===== config.mk =====
export PLATFORM = ihp-sg13g2
export DESIGN_NAME = lcd_stream_timing_gen
export DESIGN_NICKNAME = d
export VERILOG_FILES = /design/src/rtl/lcd_timing_pkg.sv /design/src/rtl/lcd_dot_counter.sv /design/src/rtl/lcd_stream_timing_gen.sv
export SDC_FILE = /design/constraint.sdc
export NUM_CORES = 1
export LEC_CHECK = 0
export ABC_AREA = 1
export BUFFER_PORTS_ARGS = -buffer_cell sg13g2_buf_2
export CORE_ASPECT_RATIO = 1.25
export CORE_MARGIN = 22
export CORE_UTILIZATION = 40
export CTS_CLUSTER_DIAMETER = 80
export DETAILED_ROUTE_END_ITERATION = 8
export MAX_ROUTING_LAYER = Metal4
export PLACE_DENSITY_LB_ADDON = 0.05
export SKIP_LAST_GASP = 1
export SYNTH_ARGS = -nofsm -noshare
export SYNTH_HDL_FRONTEND = slang
export SYNTH_SLANG_ARGS = --single-unit

===== constraint.sdc =====
create_clock -name clk -period 2.9 [get_ports clk]
set_input_delay 0.725 -clock clk [delete_from_list [all_inputs] [get_ports clk]]
set_output_delay 0.725 -clock clk [all_outputs]
set_load 0.05 [all_outputs]

===== src/rtl/lcd_timing_pkg.sv =====
// lcd_timing_pkg: shared FSM state type, default panel timing and raster-size helpers
package lcd_timing_pkg;

    typedef enum logic [1:0] {ALIGN, RUN, FLUSH} lcd_state_e;

    localparam int DEF_CLK_DIV  = 2;
    localparam int DEF_H_SYNC   = 1;
    localparam int DEF_H_BACK   = 68;
    localparam int DEF_H_ACTIVE = 960;
    localparam int DEF_H_FRONT  = 91;
    localparam int DEF_V_SYNC   = 1;
    localparam int DEF_V_BACK   = 18;
    localparam int DEF_V_ACTIVE = 240;
    localparam int DEF_V_FRONT  = 3;

    function automatic int total_of(input int sync, input int back, input int active, input int front);
        return sync + back + active + front;
    endfunction

    // one spare bit so end-of-window bounds (== total) stay representable
    function automatic int width_of(input int n);
        return $clog2(n + 1);
    endfunction

endpackage


===== src/rtl/lcd_dot_counter.sv =====
// lcd_dot_counter: free-running dot divider and h/v raster counters
//   clk, reset_n        : clock, async active-low reset
//   bnd_o               : last clk cycle of the current dot
//   dclk_next_o         : dot-clock level for the next clk cycle
//   h_next_o, v_next_o  : coordinates of the dot following the boundary
//   den_next_o          : next dot lies in the active window
//   is_fad_next_o       : next dot is the first active dot of the frame
//   is_lad_next_o       : next dot is the last active dot of the frame
//   is_lad_cur_o        : current dot is the last active dot of the frame
module lcd_dot_counter
    import lcd_timing_pkg::*;
#(
    parameter int CLK_DIV  = DEF_CLK_DIV,
    parameter int H_SYNC   = DEF_H_SYNC,
    parameter int H_BACK   = DEF_H_BACK,
    parameter int H_ACTIVE = DEF_H_ACTIVE,
    parameter int H_FRONT  = DEF_H_FRONT,
    parameter int V_SYNC   = DEF_V_SYNC,
    parameter int V_BACK   = DEF_V_BACK,
    parameter int V_ACTIVE = DEF_V_ACTIVE,
    parameter int V_FRONT  = DEF_V_FRONT,
    localparam int H_TOTAL = total_of(H_SYNC, H_BACK, H_ACTIVE, H_FRONT),
    localparam int V_TOTAL = total_of(V_SYNC, V_BACK, V_ACTIVE, V_FRONT),
    localparam int HW      = width_of(H_TOTAL),
    localparam int VW      = width_of(V_TOTAL)
) (
    input  logic          clk,
    input  logic          reset_n,
    output logic          bnd_o,
    output logic          dclk_next_o,
    output logic [HW-1:0] h_next_o,
    output logic [VW-1:0] v_next_o,
    output logic          den_next_o,
    output logic          is_fad_next_o,
    output logic          is_lad_next_o,
    output logic          is_lad_cur_o
);
    localparam int DW = width_of(2 * CLK_DIV);
    localparam logic [DW-1:0] DIV_LAST = DW'(2 * CLK_DIV - 1);
    localparam logic [DW-1:0] DIV_HALF = DW'(CLK_DIV);
    localparam logic [HW-1:0] H_LAST   = HW'(H_TOTAL - 1);
    localparam logic [VW-1:0] V_LAST   = VW'(V_TOTAL - 1);
    localparam logic [HW-1:0] H_DEN_B  = HW'(H_SYNC + H_BACK);
    localparam logic [HW-1:0] H_DEN_E  = HW'(H_SYNC + H_BACK + H_ACTIVE);
    localparam logic [HW-1:0] H_LAD    = HW'(H_SYNC + H_BACK + H_ACTIVE - 1);
    localparam logic [VW-1:0] V_DEN_B  = VW'(V_SYNC + V_BACK);
    localparam logic [VW-1:0] V_DEN_E  = VW'(V_SYNC + V_BACK + V_ACTIVE);
    localparam logic [VW-1:0] V_LAD    = VW'(V_SYNC + V_BACK + V_ACTIVE - 1);

    logic [DW-1:0] div_q, div_d;
    logic [HW-1:0] h_q;
    logic [VW-1:0] v_q;

    always_comb begin
        bnd_o         = div_q == DIV_LAST;
        div_d         = bnd_o ? '0 : div_q + DW'(1);
        h_next_o      = (h_q == H_LAST) ? '0 : h_q + HW'(1);
        v_next_o      = (h_q != H_LAST) ? v_q : (v_q == V_LAST) ? '0 : v_q + VW'(1);
        dclk_next_o   = div_d >= DIV_HALF;
        den_next_o    = h_next_o >= H_DEN_B && h_next_o < H_DEN_E && v_next_o >= V_DEN_B && v_next_o < V_DEN_E;
        is_fad_next_o = h_next_o == H_DEN_B && v_next_o == V_DEN_B;
        is_lad_next_o = h_next_o == H_LAD && v_next_o == V_LAD;
        is_lad_cur_o  = h_q == H_LAD && v_q == V_LAD;
    end

    always_ff @(posedge clk or negedge reset_n) begin
        if (!reset_n) begin
            div_q <= '0;
            h_q   <= '0;
            v_q   <= '0;
        end else begin
            div_q <= div_d;
            if (bnd_o) begin
                h_q <= h_next_o;
                v_q <= v_next_o;
            end
        end
    end

endmodule


===== src/rtl/lcd_stream_timing_gen.sv =====
// lcd_stream_timing_gen: serial-RGB LCD raster generator fed by an 8-bit Avalon-ST byte stream
//   clk, reset_n                 : clock, async active-low reset
//   in_ready/in_valid/in_data    : byte stream handshake, one byte per active dot
//   in_startofpacket/endofpacket : frame delimiters, checked against FAD/LAD
//   clear_status                 : pulse clearing the sticky flags
//   lcd_dclk/hsync_n/vsync_n/den : panel timing, registered
//   lcd_data                     : panel byte, zero outside den or while not in sync
//   underflow, sync_err          : sticky error flags
module lcd_stream_timing_gen
    import lcd_timing_pkg::*;
#(
    parameter int CLK_DIV  = DEF_CLK_DIV,
    parameter int H_SYNC   = DEF_H_SYNC,
    parameter int H_BACK   = DEF_H_BACK,
    parameter int H_ACTIVE = DEF_H_ACTIVE,
    parameter int H_FRONT  = DEF_H_FRONT,
    parameter int V_SYNC   = DEF_V_SYNC,
    parameter int V_BACK   = DEF_V_BACK,
    parameter int V_ACTIVE = DEF_V_ACTIVE,
    parameter int V_FRONT  = DEF_V_FRONT
) (
    input  logic       clk,
    input  logic       reset_n,
    output logic       in_ready,
    input  logic       in_valid,
    input  logic [7:0] in_data,
    input  logic       in_startofpacket,
    input  logic       in_endofpacket,
    input  logic       clear_status,
    output logic       lcd_dclk,
    output logic       lcd_hsync_n,
    output logic       lcd_vsync_n,
    output logic       lcd_den,
    output logic [7:0] lcd_data,
    output logic       underflow,
    output logic       sync_err
);
    localparam int HW = width_of(total_of(H_SYNC, H_BACK, H_ACTIVE, H_FRONT));
    localparam int VW = width_of(total_of(V_SYNC, V_BACK, V_ACTIVE, V_FRONT));
    localparam logic [1:0] ST_ALIGN = ALIGN;
    localparam logic [1:0] ST_RUN   = RUN;
    localparam logic [1:0] ST_FLUSH = FLUSH;

    logic          bnd, dclk_next, den_next, is_fad_next, is_lad_next, is_lad_cur;
    logic [HW-1:0] h_next;
    logic [VW-1:0] v_next;
    logic [1:0]    state_q, state_d;
    logic          dclk_q, hsync_n_q, vsync_n_q, den_q, uf_q, uf_d, se_q, se_d;
    logic [7:0]    data_q, data_d;
    logic          xfer, run_dot, uf_set, se_set;

    lcd_dot_counter #(
        .CLK_DIV (CLK_DIV),
        .H_SYNC  (H_SYNC),
        .H_BACK  (H_BACK),
        .H_ACTIVE(H_ACTIVE),
        .H_FRONT (H_FRONT),
        .V_SYNC  (V_SYNC),
        .V_BACK  (V_BACK),
        .V_ACTIVE(V_ACTIVE),
        .V_FRONT (V_FRONT)
    ) u_cnt (
        .clk          (clk),
        .reset_n      (reset_n),
        .bnd_o        (bnd),
        .dclk_next_o  (dclk_next),
        .h_next_o     (h_next),
        .v_next_o     (v_next),
        .den_next_o   (den_next),
        .is_fad_next_o(is_fad_next),
        .is_lad_next_o(is_lad_next),
        .is_lad_cur_o (is_lad_cur)
    );

    always_comb begin
        // ALIGN swallows non-SOP bytes at any time but parks an SOP until the FAD boundary
        in_ready = reset_n && ((state_q == ST_ALIGN) ? in_valid && (!in_startofpacket || (bnd && is_fad_next))
                                                     : (state_q == ST_RUN) && bnd && den_next);
        xfer     = in_ready && in_valid;
        run_dot  = (state_q == ST_RUN) && bnd && den_next;
        uf_set   = run_dot && !in_valid;
        se_set   = run_dot && in_valid && ((in_startofpacket && !is_fad_next) || (in_endofpacket != is_lad_next));
        // discarded ALIGN bytes never reach the panel; only RUN bytes or the aligning SOP do
        data_d   = (xfer && (state_q == ST_RUN || in_startofpacket)) ? in_data : 8'h00;
        uf_d     = uf_set || (uf_q && !clear_status);
        se_d     = se_set || (se_q && !clear_status);
        state_d  = (state_q == ST_ALIGN && xfer && in_startofpacket) ? ST_RUN
                 : (uf_set || se_set) ? ST_FLUSH
                 : (state_q == ST_FLUSH && bnd && is_lad_cur) ? ST_ALIGN
                 : state_q;
    end

    always_ff @(posedge clk or negedge reset_n) begin
        if (!reset_n) begin
            state_q   <= ST_ALIGN;
            dclk_q    <= 1'b0;
            hsync_n_q <= 1'b1;
            vsync_n_q <= 1'b1;
            den_q     <= 1'b0;
            data_q    <= 8'h00;
            uf_q      <= 1'b0;
            se_q      <= 1'b0;
        end else begin
            state_q <= state_d;
            dclk_q  <= dclk_next;
            uf_q    <= uf_d;
            se_q    <= se_d;
            if (bnd) begin
                hsync_n_q <= h_next >= HW'(H_SYNC);
                vsync_n_q <= v_next >= VW'(V_SYNC);
                den_q     <= den_next;
                data_q    <= data_d;
            end
        end
    end

    assign lcd_dclk    = dclk_q;
    assign lcd_hsync_n = hsync_n_q;
    assign lcd_vsync_n = vsync_n_q;
    assign lcd_den     = den_q;
    assign lcd_data    = data_q;
    assign underflow   = uf_q;
    assign sync_err    = se_q;

endmodule


==> flow_summary.toml <==
[finish]
multi_input_area_um2 = 1860
area_growth_pct = 20.2
layout-drive-gt1-share_pct = 17.8
regArea_um2 = 1920
fin_nets = 386
nFillCells = 609
diodes = 0
final_cells = 371

[route]
drtIter0Drc = 117
num_vias = 2077
drcViolationCount = 0
antenna_left = 0
drt_wl_total_um = 7660
vias_per_cell = 5.60
wire_per_inst_um = 20.6
firstDrtPassIters = 4

[placed_design]
dp_slack_ns = 0.160
dp_hpwl_um = 5780
portBuffers = 28
gp_congestion = 0.622
dpl.cell_count = 320

[grt]
grt_pass1_wl_um = 12000
grt_util_all_layers_pct = 7.29
grt_pass1_vias = 1987
grt_max_degree = 9
grt-ovfl-total = 0
antenna_found_initial = 0

[floorplan]
dieArea_um2 = 20700
std_cell_rows = 29
num_tap_cells = 0
die_w_um = 133
pin_count = 29
initial_core_util_pct = 40.8
die_y_um = 155
core_area_um2 = 9730

[worst_setup_path]
crit_family = "simple AND/OR/NAND/NOR gates"
cp-end-kind = "output pin"
worstPathCellList = "inv_2, nor3_1, nand2_1, nor3_2, nand4_1, nor3_2, buf_1, buf_1, buf_1, nand4_1, nand2_1, nor2b_2, buf_2, nor2_1, nand2_1, nand2_2, nand2_1, nand2_2, and2_1, buf_8"
crit_fanout = 5
critPathBufInv = 6
arrival_ns = 2.22
worst_setup_path_start_kind = "flop"
worst_path_max_delay_cell = "dfrbpq_1"
cpPeakStageDelay_ns = 0.21
reg2reg_from = "u_cnt.h_q[6]"
critPathRequiredTime_ns = 2.17
startpoint = "u_cnt.h_q[6]"
worst-setup-path-type = "flop to output pin"
crit_top_cell = "nand2_1"

[synthesis]
synth_seq_area_share_pct = 48.1
synth_most_common_cell = "nand2_1"
ys_top_cells_by_count = "65 x nand2_1, 39 x dfrbpq_1, 38 x nor2_1"
ys_ff_latch = 39
yosys.area.top_type_share_pct = 48.1
synth_cell_types = 28
synth_warnings = 1
synthTopCellsByArea = "dfrbpq_1 48%, nand2_1 12%, nor2_1 6.9%"
ys.flop_type = "dfrbpq_1"
syn_area_per_cell_um2 = 14.0
synth_top_area_cell = "dfrbpq_1"
syn_inst = 283
synth_fp_nets = 297
synthesis.area_um2 = 3970

[min_path]
hp-start = "u_cnt.div_q[0]"
hp-class = "flop to flop"

[clock_tree]
htreeDepth = 3
cts_buffers = 9
clock_path_buffers = 2
clkTransAtPathRegs_ns = 0.04
clock_latency_ns = 0.23
clockRootBuffer = "buf_4"
cts_tree = "done"
clkSinkCount = 39
hold_buffers = 0

[sta]
fin_crit_sh_pct = 102
drv_fanout = 0
worst_slack_ns = -0.0476
setup_violations = 1
fin_crit_ns = 2.95
finClkSkew_ns = 0.00497
relSlewSlack_pct = 90.3
worst_pin_slew_ns = 0.242
finalMaxSlewViolations = 0
setup_tns_ns = -0.0476
fmax_mhz = 339
hold_viol_final = 0
rsz0062_at_grt = "yes"

[power_and_ir_drop]
p_leak_nw = 326
ir_drop_mv = 3.28
p_total_w = 0.000971
power_per_cell_area_nw_per_um2 = 203

[status]
status = "finished with violations"
failed_checks = "setup timing"

[run]
maxCapViolCount = 0
-- report_power, final --
group | internal, W | switching, W
Sequential | 0.000717 | 0.0000000000000000000162
Clock | 0.000115 | 0.000119
Combinational | 0.00000706 | 0.0000128
Total | 0.000838 | 0.000132
-- stage by stage --
stage / instance area (um^2) / util [%] / hold slack (ns)
finish: 4770 / 49.0 / 0.264
global placement: 4280 / 43.9 / 0.248
detailed placement: 4280 / 43.9 / 0.257
global route: 4770 / 49.0 / 0.285
floorplan: 3970 / - / 0.237
CTS: 4570 / 46.9 / 0.269
-- state kept, by name, summed over array words and instances (netlist names) --
register and cells:
lcd_data 8, lcd_dclk 1, lcd_den 1, lcd_hsync_n 1, lcd_vsync_n 1, state_q 2
sync_err 1, u_cnt.div_q 3, u_cnt.h_q 11, u_cnt.v_q 9, underflow 1
-- cells in the final DEF, fill, tap and decap left out, drive strengths merged --
| master | instances |
|---|---|
| nand3b | 1 |
| and4 | 1 |
| nor4 | 4 |
| nand4 | 14 |
| nand2b | 5 |
| a21oi | 21 |
| xor2 | 3 |
| buf | 93 |
| dfrbpq | 39 |
| and2 | 2 |
| nor2b | 7 |
| o21ai | 8 |
| xnor2 | 6 |
| inv | 34 |
| nand2 | 68 |
| nor3 | 6 |
| nor2 | 40 |
| nand3 | 16 |
| a21o | 2 |
| and3 | 1 |
-- what timing repair did --
item / 4_1_cts / 5_1_grt
gates resized for setup: 5 / 13
setup endpoints to repair: 1 / 5
pin swaps: 5 / 12
setup buffers: 19 / 31
gates cloned: 0 / 0
endpoints found under the hold margin: 0 / 0
-- cell type report --
class | count | area share (%)
clock inverters | 1 | 0.114
clock buffers | 9 | 2.74
inverters | 33 | 3.84
flip-flops and latches | 39 | 40.1
multi-input cells | 205 | 39.0
repair buffers | 84 | 14.2
-- path summary, 6_finish.rpt --
path	to	slack, ns	cells past startpoint
worst max-delay path	in_ready	-0.05	20
worst min-delay path	u_cnt.div_q[0]	0.26	1
worst min register to register	u_cnt.div_q[0]	0.26	1
max in group asynchronous	u_cnt.v_q[2]	1.69	3
worst max register to register	state_q[0]	0.19	30
min in group asynchronous	lcd_data[3]	0.70	1
-- kinds of logic (layout without fill, tap and decap cells) --
group | after synthesis | after routing | share of synthesized area (%)
AO/OA/AOI/OAI | 31 | 31 | 7.40
XOR/XNOR | 9 | 9 | 3.29
flip-flops | 39 | 39 | 48.1
buffers and inverters | 39 | 127 | 6.03
AND/OR/NAND/NOR | 165 | 165 | 35.2
-- per-layer routing --
layer / wire length (um) / track usage, %
Metal3: 3140 / 7.59
Metal4: 186 / 0
Metal2: 4340 / 14.2
Metal5: 0 / -
(Power assumes the default switching activity.)
